## src/rtl/frame_reader.sv

```systemverilog
// Frame reader: pops pixels from a first-word-fall-through FIFO and streams them downstream as
// valid/ready frames with sof/eol/eof markers. Define FRAME_READER_CHECKSUM_EN to add a per-frame checksum.
module frame_reader #(
  parameter int DATA_WIDTH = 24,
  parameter int IMG_WIDTH  = 720,
  parameter int IMG_HEIGHT = 540
) (
  input  logic                  clock,
  input  logic                  reset,
  input  logic                  start,
  input  logic [DATA_WIDTH-1:0] in_dout,
  input  logic                  in_empty,
  output logic                  in_rd_en,
  output logic [DATA_WIDTH-1:0] out_data,
  output logic                  out_valid,
  input  logic                  out_ready,
  output logic                  out_sof,
  output logic                  out_eol,
  output logic                  out_eof,
  output logic                  frame_done,
  output logic [15:0]           frame_count
`ifdef FRAME_READER_CHECKSUM_EN
  ,
  output logic [31:0]           frame_checksum,
  output logic                  checksum_valid
`endif
);

  localparam int COL_W = (IMG_WIDTH  > 1) ? $clog2(IMG_WIDTH)  : 1;
  localparam int ROW_W = (IMG_HEIGHT > 1) ? $clog2(IMG_HEIGHT) : 1;
  localparam logic [COL_W-1:0] COL_LAST = COL_W'(IMG_WIDTH - 1);
  localparam logic [ROW_W-1:0] ROW_LAST = ROW_W'(IMG_HEIGHT - 1);

  typedef enum logic [1:0] {
    IDLE,
    STREAM,
    FRAME_DONE
  } state_t;

  state_t           state;
  state_t           state_next;
  logic [COL_W-1:0] col;
  logic [ROW_W-1:0] row;
  logic             pop;
  logic             accept;
  logic             col_last;
  logic             row_last;

  assign accept   = out_valid & out_ready;
  assign col_last = (col == COL_LAST);
  assign row_last = (row == ROW_LAST);

  // NOTE: every signal written here gets a default first, so no path leaves it unassigned (no latch).
  always_comb begin
    state_next = state;
    pop        = 1'b0;
    frame_done = 1'b0;
    case (state)
      IDLE: begin
        if (start) state_next = STREAM;
      end
      STREAM: begin
        // A held eof pixel blocks further pops until the consumer takes it.
        pop = !in_empty && (!out_valid || out_ready) && !(out_valid && out_eof);
        if (accept && out_eof) state_next = FRAME_DONE;
      end
      FRAME_DONE: begin
        frame_done = 1'b1;
        state_next = start ? STREAM : IDLE;
      end
      default: state_next = IDLE;
    endcase
  end

  // Gated by reset so no FIFO word is lost while the reset edge discards the pipeline.
  assign in_rd_en = pop & reset;

  // NOTE: sequential state uses non-blocking assignments so all registers update from pre-edge values.
  always_ff @(posedge clock) begin
    if (!reset) begin
      state       <= IDLE;
      col         <= '0;
      row         <= '0;
      out_data    <= '0;
      out_valid   <= 1'b0;
      out_sof     <= 1'b0;
      out_eol     <= 1'b0;
      out_eof     <= 1'b0;
      frame_count <= '0;
    end else begin
      state <= state_next;
      if (pop) begin
        out_data  <= in_dout;
        out_valid <= 1'b1;
        out_sof   <= (col == '0) && (row == '0);
        out_eol   <= col_last;
        out_eof   <= col_last && row_last;
        if (col_last) begin
          col <= '0;
          row <= row_last ? '0 : row + ROW_W'(1);
        end else begin
          col <= col + COL_W'(1);
        end
      end else if (accept) begin
        out_valid <= 1'b0;
        out_sof   <= 1'b0;
        out_eol   <= 1'b0;
        out_eof   <= 1'b0;
      end
      if (frame_done) frame_count <= frame_count + 16'd1;
    end
  end

`ifdef FRAME_READER_CHECKSUM_EN
  logic [31:0] cks_acc;
  logic [31:0] cks_sum;

  // The sof pixel restarts the sum rather than adding to the previous frame.
  assign cks_sum        = (out_sof ? 32'd0 : cks_acc) + 32'(out_data);
  assign checksum_valid = frame_done;

  always_ff @(posedge clock) begin
    if (!reset) begin
      cks_acc        <= '0;
      frame_checksum <= '0;
    end else begin
      if (accept) cks_acc <= cks_sum;
      if (accept && out_eof) frame_checksum <= cks_sum;
    end
  end
`endif

endmodule
```

## config.mk

```make
export PLATFORM = ihp-sg13g2
export DESIGN_NAME = frame_reader
export DESIGN_NICKNAME = d
export VERILOG_FILES = /design/src/rtl/frame_reader.sv
export SDC_FILE = /design/constraint.sdc
export NUM_CORES = 1
export LEC_CHECK = 0
export BUFFER_PORTS_ARGS = -buffer_cell sg13g2_buf_2
export CAP_MARGIN = 20
export CORE_ASPECT_RATIO = 1.25
export CORE_UTILIZATION = 60
export CTS_BUF_LIST = sg13g2_buf_4 sg13g2_buf_8
export DETAILED_ROUTE_END_ITERATION = 7
export PLACE_DENSITY = 0.89
export SETUP_SLACK_MARGIN = 0.02
export SYNTH_ARGS = -nofsm -noshare
export SYNTH_HDL_FRONTEND = slang
export SYNTH_SLANG_ARGS = --single-unit
export TNS_END_PERCENT = 10
```

## constraint.sdc

```tcl
create_clock -name clock -period 2.75 [get_ports clock]
set_clock_uncertainty 0.1 [all_clocks]
set_input_delay 0 -clock clock [delete_from_list [all_inputs] [get_ports clock]]
set_output_delay 0 -clock clock [all_outputs]
set_load 0.01 [all_outputs]
```

==> metrics, run 1 <==
status finished, violations left; failing checks max-fanout violations; initial drt markers 334; Setup TNS 0 ns; Synth cell types 28; most used cell, CP buf_1; post-CTS sizing 0; DPL Wire Length 8880 um; RSZ-0062 raised after global routing false; R2R cell count 6; hold depth 5; # diodes 0; crit start category register; cell depth of the worst setup path 6; first-pass detailed-route iteration total 5; share of post-route cells with drive strength above 1 17.9%; clk buf depth 2; Die H 145 um; arrival time worst endpoint 2.04 ns; I/O pin total 75; port bufs 74; DR vias 3287; TritonCTS Sinks 66; leakage power figure 0.143 uW; antenna violations before repair 0; Initial Util 62.6%; final instance area 7950 sq um; Final min period 1.94 ns; largest net degree at the start of global routing 17; Top delay family on crit path simple AND/OR/NAND/NOR gates; Routed WL per cell 25.4 um; Tapcell Cnt 0; core footprint 9250 sq um; TritonCTS buffer count 17; critical path fanouts, max 8; Max Freq 515 MHz; Crit. End Element register; vias in the first global route 3004; Final setup viols 0; Hold WC Path Type input port to register; Post-DRT Antenna Nets 0; final estimated routing congestion in global placement 0.507; Ys Warns 1; Slew @ Worst Pin 0.522 ns; clk root buf buf_4; total grt overflow 0; Data required, critical path 2.85 ns; first-pass GRT wire length 21200 um; Post-DP Area 6960 sq um; max-slew violations 0; max-fanout violation count 1; worst skew pair latency 0.33 ns; Synth Area per Inst 17.1 sq um; row cnt 28; Rel. slew slack 79.2%; post-synthesis cell area 5790 sq um; Final Hold Fails 0; clock-pin transition on the worst setup and hold timing paths 0.04 ns; WS Path Type register to register; crit-path cells o21ai_1, nand4_1, buf_1, buf_1, or4_1, a21oi_1; Power Density 275 nW/um^2; Max Cap Violations 0; post-synthesis sequential area ratio 55.9%; Layout area overhead 37.3%; Critical-path top delay cell nand4_1; final worst-path cycle share 70.7%; die extent in x 123 um; Gate Count Post-Synth 339; DRC viols 0; maximum VDD drop 2400 uV; Post-Route WL 13800 um; Buf+Inv Stages, Crit Path 2; vias per cell 6.02; Synth Register Bits 66; total die area 17800 sq um; H-tree levels 4; Final nets 563; Worst path max stage delay 0.54 ns; GRT Resource Usage Total 10.8%; TritonCTS clock tree done
[synth_stat cells (all sizes together)]
library cell | n | area share [%]
dfrbpq | 66 | 56
buf | 18 | 2.4
nor3 | 7 | 1.5
nand3 | 34 | 5.3
xor2 | 15 | 3.8
nand2b | 5 | 0.78
nor2 | 35 | 4.5
and4 | 2 | 0.50
and3 | 2 | 0.44
a22oi | 2 | 0.37
and2 | 6 | 0.94
or4 | 6 | 1.5
nand4 | 10 | 1.9
or3 | 6 | 1.3
a21oi | 37 | 5.8
inv | 14 | 1.3
nand2 | 44 | 5.5
nor4 | 7 | 1.7
mux2 | 2 | 0.63
o21ai | 12 | 1.9
tiehi | 1 | 0.13
xnor2 | 8 | 2.0
[placed cells by master (no fill, tap or decap), drive strengths merged]
| cell | instances |
|---|---|
| and4 | 2 |
| dfrbpq | 66 |
| xnor2 | 8 |
| nand2 | 44 |
| nand4 | 10 |
| a21oi | 37 |
| and3 | 2 |
| and2 | 6 |
| tiehi | 66 |
| nor4 | 7 |
| a22oi | 2 |
| nor3 | 7 |
| xor2 | 15 |
| buf | 114 |
| nand3 | 34 |
| nand2b | 5 |
| nor2 | 35 |
| or3 | 6 |
| o21ai | 12 |
| dlygate4sd3 | 32 |
| inv | 28 |
| or4 | 6 |
| mux2 | 2 |
[area by class of cell]
class / instances / area, sq um
clock buffer: 17 / 392
timing repair buffer: 129 / 1360
inverter: 14 / 76.2
tie: 66 / 479
sequential: 66 / 3230
fill: 297 / 1300
multi-input combinational: 240 / 2330
clock inverter: 14 / 76.2
[stage by stage]
stage                     setup WS [ns]  utilization (%)  instances  hold WS (ns)  total power, uW
after detailed placement          0.892             75.3        483        0.0773             1420
after global routing              0.726             86.0        546        0.0206             2260
final                             0.807             86.0        546        0.0223             2190
after floorplan                    1.52                -        404       0.00932             1380
after CTS                         0.880             86.0        546        0.0185             2180
after global placement            0.960             75.3        483        0.0731             1420
[power by group]
part | internal [uW] | switching (uW)
clock | 453 | 288
sequential | 1320 | 7.11
combinational | 56.8 | 64.1
total | 1830 | 359
[worst register-to-register path, delay by kind of cell, from the launching register on]
kind / cells / stage delay [ns]
flip-flops: 1 / 0.20
AO/OA/AOI/OAI: 2 / 0.36
AND/OR/NAND/NOR: 2 / 0.75
buffers and inverters: 2 / 0.40
[state kept, by name (all words and copies together), names as in the netlist]
signal	cells
out_data	24
frame_count	16
col	10
row	10
state	2
out_eof	1
out_eol	1
out_sof	1
out_valid	1
[final timing paths]
check | start | end | slack, ns
worst min-delay path | in_empty | out_data[22] | 0.02
worst max register to register | out_eof | row[3] | 0.81
worst max-delay path | out_eof | row[3] | 0.81
worst min register to register | out_data[3] | out_data[3] | 0.20
[repair_timing]
| action | 4_1_cts | 5_1_grt |
|---|---|---|
| setup buffers | 0 | 0 |
| hold buffers | 32 | 0 |
| endpoints found under the hold margin | 36 | 0 |
[per-layer routing]
layer | part of all wire (%) | GRT usage [%] | routed length, um | vias up
Metal1 | - | - | - | 1548
Metal2 | 56 | 32.4 | 7760 | 1491
Metal3 | 32 | 12.1 | 4460 | 246
Metal5 | 0.058 | 0 | 8 | -
Metal4 | 12 | 1.80 | 1620 | 2
[cells by family (layout without fill, tap and decap cells)]
logic type,Yosys count,count (layout),synth area share [%]
AND/OR/NAND/NOR,164,164,25.8
AO/OA/AOI/OAI,51,51,8.06
other,1,66,0.125
XOR/XNOR,23,23,5.77
multiplexers,2,2,0.627
flip-flops,66,66,55.9
buffers and inverters,32,174,3.73
Note: power is estimated with default switching activity, not from simulation.
==> inputs of run 2 (changes only) <==
CORE_UTILIZATION = 50   (was 60)
PLACE_DENSITY = 0.79   (was 0.89)
clock period = 1.63 ns   (was 2.75 ns; I/O delays follow)
==> metrics, run 2 (synthesis gave the netlist of run 1 again) <==
Critical-path top delay cell dfrbpq_1; final worst-path cycle share 88.5%; most frequent cells in the layout 78 x buf_2, 66 x dfrbpq_1, 66 x tiehi; WL Metal4 736 um; Routed WL per cell 22.0 um; Final nets 571; Crit. End Element output pin; arrival time worst endpoint 1.34 ns; port bufs 74; critical path fanouts, max 8; Post-DRT Antenna Nets 0; commonest non-fill, non-tap cell in the layout buf_2; leakage power figure 0.250 uW; first-pass GRT wire length 19800 um; Metal3 WL post-DR 4360 um; Initial Util 51.7%; DRC viols 0; first-pass detailed-route iteration total 4; Post-Route WL 12200 um; Post-DP Area 7010 sq um; die extent in x 131 um; maximum VDD drop 3840 uV; final instance area 8020 sq um; Non-Filler Instances 554; crit start category register; row cnt 31; Die H 155 um; I/O pin total 75; max reg flops 24; Hold WC Path Type input port to register; Layout area overhead 38.6%; share of post-route cells with drive strength above 1 18.4%; Final min period 1.44 ns; Max Cap Violations 0; TritonCTS buffer count 17; largest net degree at the start of global routing 17; GRT Resource Usage Total 8.77%; initial drt markers 166; core footprint 11200 sq um; Worst path max stage delay 0.20 ns; vias per cell 5.45; Largest regs out_data: 24 flops, frame_count: 16 flops; Data required, critical path 1.53 ns; antenna violations before repair 0; final estimated routing congestion in global placement 0.496; Final Hold Fails 0; Setup TNS 0 ns; worst skew pair latency 0.33 ns; dpl cells 490; Tapcell Cnt 0; DR vias 3017; status finished, violations left; crit-path cells o21ai_1, buf_2, nand2_1, buf_1, nor2_1, buf_2; most flop-heavy register out_data; failing checks max-fanout violations; RSZ-0062 raised after global routing false; total grt overflow 0; H-tree levels 4; Post-CTS Setup Inserts 0; clk root buf buf_4; max-slew violations 0; most used cell, CP buf_2; max-fanout violation count 1; Max Freq 693 MHz; clk buf depth 2; DPL Wire Length 8710 um; # diodes 0; vias in the first global route 3061; TritonCTS Sinks 66; total die area 20400 sq um; TritonCTS clock tree done; Routed Metal2 length 7080 um; Power Density 458 nW/um^2; Final setup viols 0; clock-pin transition on the worst setup and hold timing paths 0.03 ns; Rel. slew slack 81.9%; WS Path Type register to output pin; Slew @ Worst Pin 0.453 ns
==> run 2: critical path, delay by kind of cell (launching register included) <==
kind / cells / cell delay [ns]
buf+inv: 3 / 0.44
flops: 1 / 0.20
compound gates: 1 / 0.18
simple gates: 2 / 0.18
==> run 2: what timing repair did <==
item	CTS	global route
setup endpoints to repair	0	1
hold endpoints to repair	39	0
hold buffers	33	0
resized for setup	0	2
==> run 2: final cells by class <==
class / count / area (sq um)
inverters: 14 / 76.2
tie cells: 66 / 479
clock buffers: 17 / 392
multi-input cells: 240 / 2330
flip-flops and latches: 66 / 3230
fillers: 501 / 3170
repair buffers: 137 / 1440
clock inverters: 14 / 76.2
==> run 2: per-layer routing <==
layer	up-vias	GRT usage, %	share of wire (%)
Metal3	105	10.8	36
Metal2	1344	25.9	58
Metal4	0	0.682	6.0
Metal1	1568	-	-
Metal5	-	0	0
==> run 2: stage by stage <==
step / util [%] / hold WS, ns / setup WS, ns / power, uW
final: 71.7 / 0.129 / 0.188 / 3680
after global routing: 71.7 / 0.113 / 0.0375 / 3810
after CTS: 71.6 / 0.112 / 0.110 / 3690
after detailed placement: 62.7 / 0.0809 / 0.228 / 2410
after global placement: 62.7 / 0.0754 / 0.268 / 2400
after floorplan: - / 0.00932 / 0.398 / 2340
==> run 2: path summary, 6_finish.rpt <==
path | slack [ns] | startpoint | end | cells past startpoint
max | 0.19 | out_eof | in_rd_en | 6
min | 0.13 | in_dout[22] | out_data[22] | 4
max reg2reg | 0.19 | col[4] | row[3] | 6
min reg2reg | 0.20 | out_sof | out_sof | 2
==> run 2: power by group <==
| group | internal (uW) | switching [uW] |
|---|---|---|
| logic | 98.5 | 103 |
| registers | 2230 | 10.6 |
| clock network | 764 | 471 |
==> inputs of run 3 (changes only) <==
CORE_UTILIZATION = 49   (was 50)
CTS_BUF_LIST = unset   (was sg13g2_buf_4 sg13g2_buf_8)
CTS_CLUSTER_SIZE = 7   (was unset)
PLACE_DENSITY = 0.77   (was 0.79)
==> metrics, run 3 (synthesis gave the netlist of run 1 again) <==
status finished, violations left; failing checks max-fanout violations; max reg flops 24; H-tree levels 4; Power Density 461 nW/um^2; TritonCTS buffer count 17; TritonCTS clock tree done; Routed Metal2 length 7480 um; Final setup viols 0; crit-path cells nand2b_1, nor2_2, buf_1, nand2_2, buf_1, nor2_1, buf_2; Data required, critical path 1.53 ns; vias in the first global route 2890; I/O pin total 75; clock-pin transition on the worst setup and hold timing paths 0.03 ns; PnR worst setup slack 0.148 ns; initial drt markers 268; # diodes 0; arrival time worst endpoint 1.38 ns; clk buf depth 2; Post-DP Area 7010 sq um; Rel. slew slack 79.8%; Power, Total 3690 uW; final estimated routing congestion in global placement 0.495; total grt overflow 0; Final min period 1.48 ns; Hold WC Path Type input port to register; first-pass GRT wire length 19500 um; maximum VDD drop 4130 uV; commonest non-fill, non-tap cell in the layout buf_2; WS Path Type register to output pin; port bufs 74; Setup TNS 0 ns; final instance area 8000 sq um; Routed WL per cell 22.8 um; FF-to-FF setup slack 0.18 ns; Die H 157 um; Worst path max stage delay 0.19 ns; final worst-path cycle share 90.9%; share of post-route cells with drive strength above 1 18.3%; DPL Wire Length 8700 um; total die area 20700 sq um; Final nets 570; row cnt 31; Max Cap Violations 0; dpl ws 0.220 ns; antenna violations before repair 0; most flop-heavy register out_data; Metal3 WL post-DR 4440 um; Final Hold Fails 0; vias per cell 5.44; DR vias 3008; critical path fanouts, max 7; core footprint 11300 sq um; max-slew violations 0; max-fanout violation count 1; first-pass detailed-route iteration total 6; Critical-path top delay cell dfrbpq_1; WL Metal4 671 um; die extent in x 132 um; Largest regs out_data: 24 flops, frame_count: 16 flops; GRT Resource Usage Total 8.57%; Tapcell Cnt 0; Post-Route WL 12600 um; RSZ-0062 raised after global routing true; Initial Util 51.2%; Post-DRT Antenna Nets 0; DRC viols 0; worst skew pair latency 0.33 ns; most used cell, CP buf_1; Crit. End Element output pin; most frequent cells in the layout 76 x buf_2, 66 x dfrbpq_1, 66 x tiehi; crit start category register; Max Freq 675 MHz; Layout area overhead 38.2%; largest net degree at the start of global routing 17; clk root buf buf_4; TritonCTS Sinks 66; leakage power figure 0.262 uW; Slew @ Worst Pin 0.507 ns
-- run 3: cell type report --
type / instances / area (sq um)
Clock inverter: 14 / 76.2
Timing Repair Buffer: 136 / 1410
Multi-Input combinational cell: 240 / 2340
Inverter: 14 / 76.2
Sequential cell: 66 / 3230
Fill cell: 502 / 3310
Tie cell: 66 / 479
Clock buffer: 17 / 392
-- run 3: final timing paths --
| path | from | endpoint | cells after the start |
|---|---|---|---|
| hold / removal | in_dout[20] | out_data[20] | 4 |
| hold reg to reg | out_data[18] | out_data[18] | 2 |
| setup / recovery | state[1] | in_rd_en | 7 |
| setup reg to reg | out_eof | out_valid | 6 |
-- run 3: timing repair --
item,in CTS,in global routing
hold buffers,31,0
endpoints found under the setup margin,0,3
gates resized for setup,0,2
hold endpoints to repair,50,0
setup buffers,0,1
-- run 3: worst max-delay path: cells and delay by family (launching register included) --
| family | cells | cell delay [ns] |
|---|---|---|
| buf+inv | 3 | 0.44 |
| simple gates | 4 | 0.43 |
| flops | 1 | 0.19 |
-- run 3: metal layers --
layer	part of all wire, %	track usage (%)	up-vias
Metal5	0	0	-
Metal4	5.3	0.440	0
Metal3	35	10.1	107
Metal2	59	26.0	1338
Metal1	-	-	1563
-- run 3: report_power, final --
part           switching, uW  total (uW)  internal, uW
sequential              11.2        2240          2230
combinational            106         204          97.7
clock                    479        1240           765
total                    596        3690          3090
-- run 3: stage by stage --
| step | utilization [%] | instances | hold slack, ns |
|---|---|---|---|
| floorplan | - | 404 | 0.00932 |
| global placement | 62.0 | 490 | 0.0745 |
| detailed placement | 62.0 | 490 | 0.0817 |
| CTS | 70.6 | 552 | 0.108 |
| global route | 70.7 | 553 | 0.111 |
| finish | 70.7 | 553 | 0.116 |
